`src/rtl/spi_sram_responder.sv`:
```
// SPI mode-0 responder emulating a 23LC-style serial SRAM (READ 0x03 /
// WRITE 0x02, 16-bit address, sequential mode). Pins are oversampled with
// clk and bytes are served from a synchronous backing-memory port.
//
// state   | meaning
// IDLE    | waiting for a synchronised CS fall
// CMD     | shifting in the 8-bit instruction
// ADDR    | shifting in the 16-bit address
// RD_DATA | driving MISO, prefetching the next byte at each byte boundary
// WR_DATA | assembling bytes from MOSI, one mem_wr per completed byte
// IGNORE  | unknown instruction, silent until CS rises
module spi_sram_responder #(
  parameter int ADDR_W      = 16,
  parameter int SYNC_STAGES = 2
) (
  input  logic              clk,
  input  logic              rst,
  input  logic              spi_cs_n,
  input  logic              spi_sck,
  input  logic              spi_mosi,
  output logic              spi_miso,
  output logic              spi_miso_oe,
  output logic [ADDR_W-1:0] mem_addr,
  output logic              mem_rd,
  input  logic [7:0]        mem_rdata,
  output logic              mem_wr,
  output logic [7:0]        mem_wdata,
  output logic              busy
);

  typedef enum logic [2:0] {IDLE, CMD, ADDR, RD_DATA, WR_DATA, IGNORE} state_t;

  logic [SYNC_STAGES-1:0] cs_sync_q, cs_sync_d, sck_sync_q, sck_sync_d;
  logic [SYNC_STAGES-1:0] mosi_sync_q, mosi_sync_d, settle_q, settle_d;
  logic                   sck_prev_q, sck_prev_d, armed_q, armed_d;
  logic                   cs_s, sck_s, mosi_s, sck_rise, sck_fall;

  state_t                 state_q, state_d;
  logic [3:0]             bit_cnt_q, bit_cnt_d;
  logic [14:0]            sh_q, sh_d;
  logic [15:0]            sh_next;
  logic [7:0]             tx_q, tx_d;
  logic [ADDR_W-1:0]      addr_q, addr_d;
  logic                   is_rd_q, is_rd_d;
  logic                   mem_rd_q, mem_rd_d, rd_wait_q, rd_wait_d;
  logic                   mem_wr_q, mem_wr_d, inc_q, inc_d;
  logic [7:0]             wdata_q, wdata_d;

  assign cs_s     = cs_sync_q[SYNC_STAGES-1];
  assign sck_s    = sck_sync_q[SYNC_STAGES-1];
  assign mosi_s   = mosi_sync_q[SYNC_STAGES-1];
  assign sck_rise = sck_s & ~sck_prev_q;
  assign sck_fall = ~sck_s & sck_prev_q;

  // Synchroniser shift, SCK edge history, and arming. After reset the
  // responder only arms once the chain holds real pin samples showing CS
  // high, so a CS that is still low from an interrupted transaction is not
  // mistaken for a fresh fall.
  always_comb begin
    cs_sync_d   = (cs_sync_q << 1) | SYNC_STAGES'(spi_cs_n);
    sck_sync_d  = (sck_sync_q << 1) | SYNC_STAGES'(spi_sck);
    mosi_sync_d = (mosi_sync_q << 1) | SYNC_STAGES'(spi_mosi);
    settle_d    = (settle_q << 1) | SYNC_STAGES'(1);
    sck_prev_d  = sck_s;
    armed_d     = armed_q | ((&settle_q) & cs_s);
  end

  // Front-end registers.
  always_ff @(posedge clk) begin
    if (rst) begin
      cs_sync_q   <= '1;
      sck_sync_q  <= '0;
      mosi_sync_q <= '0;
      settle_q    <= '0;
      sck_prev_q  <= 1'b0;
      armed_q     <= 1'b0;
    end else begin
      cs_sync_q   <= cs_sync_d;
      sck_sync_q  <= sck_sync_d;
      mosi_sync_q <= mosi_sync_d;
      settle_q    <= settle_d;
      sck_prev_q  <= sck_prev_d;
      armed_q     <= armed_d;
    end
  end

  // Next-state and datapath. In RD_DATA the bit counter counts rises; the
  // fall after the 8th rise is the byte boundary that triggers the prefetch,
  // and the fetched byte's MSB appears on MISO as soon as it is latched.
  always_comb begin
    state_d   = state_q;
    bit_cnt_d = bit_cnt_q;
    sh_d      = sh_q;
    tx_d      = rd_wait_q ? mem_rdata : tx_q;
    addr_d    = inc_q ? addr_q + ADDR_W'(1) : addr_q;
    is_rd_d   = is_rd_q;
    mem_rd_d  = 1'b0;
    rd_wait_d = mem_rd_q;
    mem_wr_d  = 1'b0;
    inc_d     = 1'b0;
    wdata_d   = wdata_q;
    sh_next   = {sh_q, mosi_s};
    unique case (state_q)
      IDLE: begin
        if (armed_q && !cs_s) begin
          state_d   = CMD;
          bit_cnt_d = '0;
        end
      end
      CMD: begin
        if (cs_s) begin
          state_d = IDLE;
        end else if (sck_rise) begin
          sh_d      = sh_next[14:0];
          bit_cnt_d = bit_cnt_q + 4'd1;
          if (bit_cnt_q == 4'd7) begin
            bit_cnt_d = '0;
            if (sh_next[7:0] == 8'h03) begin
              state_d = ADDR;
              is_rd_d = 1'b1;
            end else if (sh_next[7:0] == 8'h02) begin
              state_d = ADDR;
              is_rd_d = 1'b0;
            end else begin
              state_d = IGNORE;
            end
          end
        end
      end
      ADDR: begin
        if (cs_s) begin
          state_d = IDLE;
        end else if (sck_rise) begin
          sh_d      = sh_next[14:0];
          bit_cnt_d = bit_cnt_q + 4'd1;
          if (bit_cnt_q == 4'd15) begin
            bit_cnt_d = '0;
            addr_d    = sh_next[ADDR_W-1:0];
            tx_d      = '0;
            if (is_rd_q) begin
              mem_rd_d = 1'b1;
              state_d  = RD_DATA;
            end else begin
              state_d  = WR_DATA;
            end
          end
        end
      end
      RD_DATA: begin
        if (cs_s) begin
          state_d = IDLE;
        end else if (sck_rise) begin
          bit_cnt_d = bit_cnt_q + 4'd1;
        end else if (sck_fall) begin
          if (bit_cnt_q == 4'd8) begin
            bit_cnt_d = '0;
            addr_d    = addr_q + ADDR_W'(1);
            mem_rd_d  = 1'b1;
            tx_d      = '0;
          end else if (bit_cnt_q != 4'd0) begin
            tx_d = {tx_q[6:0], 1'b0};
          end
        end
      end
      WR_DATA: begin
        // A rise coinciding with CS going high still completes its byte.
        if (sck_rise) begin
          sh_d      = sh_next[14:0];
          bit_cnt_d = bit_cnt_q + 4'd1;
          if (bit_cnt_q == 4'd7) begin
            bit_cnt_d = '0;
            mem_wr_d  = 1'b1;
            wdata_d   = sh_next[7:0];
            inc_d     = 1'b1;
          end
        end
        if (cs_s) begin
          state_d = IDLE;
        end
      end
      IGNORE: begin
        if (cs_s) begin
          state_d = IDLE;
        end
      end
      default: state_d = IDLE;
    endcase
  end

  // FSM and datapath registers.
  always_ff @(posedge clk) begin
    if (rst) begin
      state_q   <= IDLE;
      bit_cnt_q <= '0;
      sh_q      <= '0;
      tx_q      <= '0;
      addr_q    <= '0;
      is_rd_q   <= 1'b0;
      mem_rd_q  <= 1'b0;
      rd_wait_q <= 1'b0;
      mem_wr_q  <= 1'b0;
      inc_q     <= 1'b0;
      wdata_q   <= '0;
    end else begin
      state_q   <= state_d;
      bit_cnt_q <= bit_cnt_d;
      sh_q      <= sh_d;
      tx_q      <= tx_d;
      addr_q    <= addr_d;
      is_rd_q   <= is_rd_d;
      mem_rd_q  <= mem_rd_d;
      rd_wait_q <= rd_wait_d;
      mem_wr_q  <= mem_wr_d;
      inc_q     <= inc_d;
      wdata_q   <= wdata_d;
    end
  end

  assign spi_miso_oe = (state_q == RD_DATA);
  assign spi_miso    = (state_q == RD_DATA) & tx_q[7];
  assign mem_addr    = addr_q;
  assign mem_rd      = mem_rd_q;
  assign mem_wr      = mem_wr_q;
  assign mem_wdata   = wdata_q;
  assign busy        = armed_q & ~cs_s;

endmodule
```
`config.mk`:
```
export PLATFORM = asap7
export DESIGN_NAME = spi_sram_responder
export DESIGN_NICKNAME = d
export VERILOG_FILES = /design/src/rtl/spi_sram_responder.sv
export SDC_FILE = /design/constraint.sdc
export NUM_CORES = 1
export LEC_CHECK = 0
export BUFFER_PORTS_ARGS = -buffer_cell BUFx4_ASAP7_75t_R
export CAP_MARGIN = 40
export CORE_ASPECT_RATIO = 2
export CORE_MARGIN = 1
export CORE_UTILIZATION = 40
export CORNER = WC
export CTS_BUF_LIST = BUFx4_ASAP7_75t_R
export DETAILED_ROUTE_END_ITERATION = 8
export PLACE_DENSITY_LB_ADDON = 0.3
export SETUP_SLACK_MARGIN = 2.0
export SLEW_MARGIN = 20
export SYNTH_ARGS = -nofsm -noshare
export SYNTH_HDL_FRONTEND = slang
export SYNTH_SLANG_ARGS = --single-unit
```
`constraint.sdc`:
```
# times in ps, capacitances in fF
create_clock -name clk -period 600 [get_ports clk]
set_input_delay 60 -clock clk [delete_from_list [all_inputs] [get_ports clk]]
set_output_delay 60 -clock clk [all_outputs]
set_load 1 [all_outputs]
```
==> reports/results.ini, run 1 <==
[timing]
setup_tns_ps=0
fmax_ghz=1.86
holdWs_ps=9.34
fin_skew_ps=7.29
max_slew.worst_pin.slew_ps=226
layout_min_cycle_time_ps=537
finalSetupViolCount=0
final_hold_viol_count=0
fin_ws_ps=63.1
slew_headroom=0.294
maxSlewViolCount=0
rsz0062_at_grt=no
fin_crit_sh=0.895

[placement]
pre_cts_ws_ps=109
hpwl_um=1010
place_congestion=0.583
place_inst=581
port_buffers=41

[die]
start_util=0.406
row_count=63
dieArea_um2=203
die_w_um=10.6
dieHeight_um=19.2
fp.coreArea_um2=145
io_pins=42

[critical_path]
rr_endpoint=mem_addr[7]
crit_chain=OR3x1 > INVx1 > BUFx4
cp_data_arrival_time_ps=477
timing.rr.start=sck_sync_q[1]
required_ps=540
critical-path-max-stage-delay_ps=139
startpoint=state_q[0]
cpMaxStageDelayCell=DFFHQNx1
start_kind=flip-flop
endpoint_kind=primary output
reg2reg_depth=5
crit_type=flip-flop to primary output
r2r_setup_slack_ps=97
crit_end=spi_miso_oe
crit_fanout=13

[clock_network]
clock-sinks=68
htreeDepth=3
ctsLongestPathBuffers=2
cts_root_buf=BUFx4
path_clk_slew_ps=35
cts_tree=done
cts_buffers=9
clk_latency_ps=95

[route]
viasPerCell=7.14
drt_iter0_markers=58
post_drt_wl_per_cell_um=2.20
antenna_left=0
drt_wl_total_um=1320
drtPass1Iterations=4
drc=0
vias=4279

[synth]
synth_ff_type=DFFHQNx1
syn-num-nets=468
syn_area_um2=58.9
syn_inst=455
synthDistinctLibCells=40
synth_comb_area_leader=compound AO/OA/AOI/OAI gates
yosys_warnings=1
syn_area_per_cell_um2=0.129
synth-seq-cells=68
synthAdderAreaFrac=0
async_flop_share=0
yosys.area_share.simple=0.219
synth_compound_area_frac=0.323
ys_seq_area_frac=0.337
synth_xor_area_frac=0.0163

[final_layout]
post-route-util=0.449
stdcell_count=599
drive_gt1_frac=0.342
antenna_cells=0
areaGrowthSynthToFinish_pct=10.5
final.fill_count=785
fin_nets=481

[hold_path]
min_path_type=input port to flip-flop

[power_and_ir_drop]
power_density_nw_per_um2=3370
ir_drop_v=0.00147
power.leakage_nw=877

[grt]
globalRouteOverflowTotal=0
grt_use_total=0.0816
grt_pass1_wl_um=2060
grt_max_degree=26
grt_pass1_vias=4069

[flow_run]
maxCapViolations=0

[outcome]
status=finished clean

placed cells by master, fill, tap and decap left out, types with 2 or more instances in the layout:
| master | n |
|---|---|
| AND2x2 | 15 |
| AND3x1 | 11 |
| AND4x1 | 7 |
| AND5x1 | 3 |
| AO21x1 | 11 |
| AO221x1 | 6 |
| AO22x1 | 2 |
| AO32x1 | 10 |
| AO33x2 | 2 |
| AOI211x1 | 21 |
| AOI21x1 | 10 |
| AOI221x1 | 2 |
| AOI22x1 | 3 |
| BUFx2 | 9 |
| BUFx4 | 50 |
| DFFHQNx1 | 68 |
| INVx1 | 53 |
| INVx4 | 2 |
| INVx6 | 2 |
| NAND2x1 | 28 |
| NOR2x1 | 16 |
| NOR3x1 | 2 |
| OA211x2 | 34 |
| OA21x2 | 18 |
| OA31x2 | 5 |
| OAI21x1 | 10 |
| OAI22x1 | 8 |
| OR2x2 | 7 |
| OR3x1 | 22 |
| OR4x1 | 12 |
| OR4x2 | 3 |
| OR5x1 | 5 |
| XNOR2x2 | 6 |
timing repair:
item	4_1_cts	5_1_grt
gates resized for setup	0	0
hold buffers	0	2
setup buffers	0	0
setup endpoints to repair	0	0
hold endpoints to repair	0	2
cell families after synthesis:
kind of cell | Yosys count
XOR/XNOR | 6
buffers and inverters | 101
AO/OA/AOI/OAI | 145
AND/OR/NAND/NOR | 135
flip-flops | 68
state kept, by name, summed over array words and instances (netlist names):
register	cells
state_q	3
mem_wdata	8
bit_cnt_q	4
sck_prev_q	1
inc_q	1
cs_sync_q	2
sh_q	15
armed_q	1
settle_q	2
mem_addr	16
rd_wait_q	1
is_rd_q	1
mem_rd	1
sck_sync_q	2
mosi_sync_q	2
tx_q	8
synthesized netlist by cell type (5+ instances only):
library cell	count	area, um^2
INVx1	53	2.32
BUFx3	7	0.612
OA31x2	5	1.09
BUFx2	37	2.70
AND4x1	7	0.714
OR5x1	5	0.583
AOI21x1	10	1.17
NAND2x1	28	2.45
NOR2x1	16	1.40
AO32x1	10	1.17
AND3x1	11	0.962
OA21x2	18	1.84
OAI21x1	10	1.17
OR4x1	12	1.22
AO221x1	6	0.875
OR3x1	22	1.92
XNOR2x2	6	0.962
OA211x2	34	3.97
OR2x2	7	0.612
DFFHQNx1	68	19.8
AOI211x1	21	3.67
OAI22x1	8	1.17
AND2x2	15	1.31
AO21x1	11	0.962
per-layer routing:
| layer | share of wire | wire, um | up-vias | global-route usage |
|---|---|---|---|---|
| M1 | - | - | 1671 | - |
| M5 | 0.044 | 58 | 0 | 0.0350 |
| M4 | 0.060 | 79 | 49 | 0.0201 |
| M6 | 0 | 0 | 0 | 0 |
| M7 | 0 | 0 | - | 0 |
| M2 | 0.33 | 436 | 2355 | 0.150 |
| M3 | 0.56 | 744 | 204 | 0.187 |
report_power, final:
group | leakage [nW] | switching (W) | total (W) | internal [W]
Combinational | 677 | 0.0000207 | 0.0000378 | 0.0000164
Clock | 25.5 | 0.0000427 | 0.0000690 | 0.0000262
Sequential | 175 | 0.00000366 | 0.000112 | 0.000108
Total | 877 | 0.0000671 | 0.000219 | 0.000151
final cells by class:
| type | instances | area [um^2] | area share |
|---|---|---|---|
| well taps | 126 | 3.67 | 0.0564 |
| multi-input cells | 286 | 32.9 | 0.505 |
| flip-flops and latches | 68 | 19.8 | 0.305 |
| inverters | 53 | 2.32 | 0.0356 |
| clock buffers | 9 | 0.919 | 0.0141 |
| clock inverters | 7 | 0.642 | 0.00985 |
| repair buffers | 50 | 4.84 | 0.0744 |
worst max-delay path, delay by kind of cell (launching register included):
family,cells,cell delay (ps)
AND/OR/NAND/NOR,1,92
flip-flops,1,139
buffers and inverters,2,150
per-stage QoR:
stage          instance area [um^2]  total power (W)
2_1_floorplan                  58.9         0.000151
3_3_place_gp                   63.4         0.000154
3_5_place_dp                   63.4         0.000154
4_1_cts                        65.0         0.000220
5_1_grt                        65.1         0.000225
6_report                       65.1         0.000219
worst min-delay path by stage:
stage / end / from / depth (start not counted)
final: tx_q[0] / mem_rdata[0] / 3
after detailed placement: cs_sync_q[1] / cs_sync_q[0] / 1
after global placement: cs_sync_q[1] / cs_sync_q[0] / 1
after CTS: mosi_sync_q[0] / spi_mosi / 2
after global routing: cs_sync_q[0] / spi_cs_n / 2
after floorplan: cs_sync_q[1] / cs_sync_q[0] / 1
Power figures use the tool's default switching activity.
==> run 2, diff against run 1 <==
- BUFFER_PORTS_ARGS: -buffer_cell BUFx4_ASAP7_75t_R -> unset
- CAP_MARGIN: 40 -> 20
- DONT_BUFFER_PORTS: unset -> 1
==> reports/results.ini, run 2 (synthesis gave the netlist of run 1 again) <==
[power_and_ir_drop]
power_density_nw_per_um2=3420  ; was 3370 nW/um^2
ir_drop_v=0.00151  ; was 0.00147 V
power.leakage_nw=749  ; was 877 nW

[flow_run]
maxCapViolations=0  ; unchanged

[timing]
layout_min_cycle_time_ps=508  ; was 537 ps
maxSlewViolCount=0  ; unchanged
finalSetupViolCount=0  ; unchanged
fin_crit_sh=0.846  ; was 0.895
setup_tns_ps=0  ; unchanged
fmax_ghz=1.97  ; was 1.86 GHz
max_slew.worst_pin.slew_ps=231  ; was 226 ps
fin_ws_ps=92.4  ; was 63.1 ps
holdWs_ps=5.34  ; was 9.34 ps
slew_headroom=0.279  ; was 0.294
rsz0062_at_grt=no  ; unchanged
final_hold_viol_count=0  ; unchanged
fin_skew_ps=6.32  ; was 7.29 ps

[critical_path]
crit_fanout=13  ; unchanged
cp_num_buf_inv=1  ; was 2
start_kind=flip-flop  ; unchanged
crit_type=flip-flop to flip-flop  ; was flip-flop to primary output
required_ps=690  ; was 540 ps
crit_chain=OR3x1 > INVx1 > AOI22x1 > OA211x2 > OA21x2  ; was OR3x1 > INVx1 > BUFx4
critPathTopFamily=compound AO/OA/AOI/OAI gates  ; was buffers and inverters
critical-path-max-stage-delay_ps=140  ; was 139 ps
endpoint_kind=flip-flop  ; was primary output
cpMaxStageDelayCell=DFFHQNx1  ; unchanged
cp_data_arrival_time_ps=598  ; was 477 ps

[clock_network]
ctsLongestPathBuffers=2  ; unchanged
postCtsSetupRepairBufs=0  ; unchanged
ctsHoldBuffers=15  ; was 0
path_clk_slew_ps=35  ; about the same
clock-sinks=68  ; unchanged
cts_tree=done  ; unchanged
cts_buffers=9  ; unchanged
cts_root_buf=BUFx4  ; unchanged
htreeDepth=3  ; unchanged
clk_latency_ps=94  ; was 95 ps

[die]
dieHeight_um=19.2  ; unchanged
fp.coreArea_um2=145  ; unchanged
row_count=63  ; unchanged
start_util=0.406  ; unchanged
die_w_um=10.6  ; unchanged
dieArea_um2=203  ; unchanged
io_pins=42  ; unchanged

[final_layout]
post-route-util=0.425  ; was 0.449
stdcell_count=571  ; was 599
fin_nets=453  ; was 481
largest_reg_flops=16  ; unchanged
areaGrowthSynthToFinish_pct=4.85  ; was 10.5%
final_cell_mix=DFFHQNx1, INVx1, OA211x2  ; was DFFHQNx1, INVx1, BUFx4
final_common_cell=DFFHQNx1  ; unchanged
drive_gt1_frac=0.301  ; was 0.342
antenna_cells=0  ; unchanged

[grt]
grt_use_total=0.0826  ; was 0.0816
globalRouteOverflowTotal=0  ; unchanged
grt_max_degree=31  ; was 26
grt_pass1_vias=4001  ; was 4069
grt_pass1_wl_um=2060  ; about the same

[placement]
pre_cts_ws_ps=102  ; was 109 ps
hpwl_um=1010  ; about the same
place_inst=540  ; was 581
port_buffers=0  ; was 41
place_congestion=0.592  ; was 0.583

[route]
drtPass1Iterations=4  ; unchanged
post_drt_wl_per_cell_um=2.35  ; was 2.20 um
viasPerCell=7.27  ; was 7.14
drc=0  ; unchanged
drt_iter0_markers=79  ; was 58
antenna_left=0  ; unchanged
drt_wl_total_um=1340  ; was 1320 um
vias=4154  ; was 4279

[hold_path]
min_path_type=input port to flip-flop  ; unchanged

[outcome]
status=finished clean  ; unchanged

run 2: cell count changes in the layout (fill, tap and decap cells not counted), sizes merged:
cell / before / now
BUF: 59 / 31
run 2: final timing paths:
| check | startpoint | to | slack (ps) | depth (start not counted) |
|---|---|---|---|---|
| min reg2reg | cs_sync_q[0] | cs_sync_q[1] | 64 | 1 |
| max reg2reg | state_q[0] | mem_addr[6] | 92 | 5 |
| min | rst | mem_addr[12] | 5 | 2 |
| max | state_q[0] | mem_addr[6] | 92 | 5 |
run 2: per-layer routing:
| metal | GRT usage | vias to the layer above | wire length [um] |
|---|---|---|---|
| M7 | 0 | - | 0 |
| M6 | 0 | 0 | 0 |
| M5 | 0.0310 | 0 | 51 |
| M4 | 0.0276 | 43 | 93 |
| M3 | 0.198 | 207 | 770 |
| M2 | 0.139 | 2289 | 424 |
| M1 | - | 1615 | - |
run 2: where the power goes:
part | switching, W | internal [W]
sequential | 0.00000410 | 0.000109
clock | 0.0000379 | 0.0000239
combinational | 0.0000200 | 0.0000157
total | 0.0000620 | 0.000148
run 2: area by class of cell:
cell class,count,area [um^2]
fillers,739,83.4
flip-flops and latches,68,19.8
repair buffers,22,1.68
inverters,53,2.32
clock inverters,7,0.452
clock buffers,9,0.919
multi-input cells,286,32.9
well taps,126,3.67
run 2: worst register-to-register path: stages (launching register included):
cell,delay (ps)
DFFHQNx1,140
OR3x1,96
INVx1,85
AOI22x1,65
OA211x2,83
OA21x2,37
run 2: through the flow:
| stage | area, um^2 | power, W |
|---|---|---|
| 6_report | 61.7 | 0.000211 |
| 3_5_place_dp | 59.2 | 0.000150 |
| 4_1_cts | 61.7 | 0.000212 |
| 3_3_place_gp | 59.2 | 0.000150 |
| 5_1_grt | 61.7 | 0.000217 |
| 2_1_floorplan | 58.9 | 0.000151 |
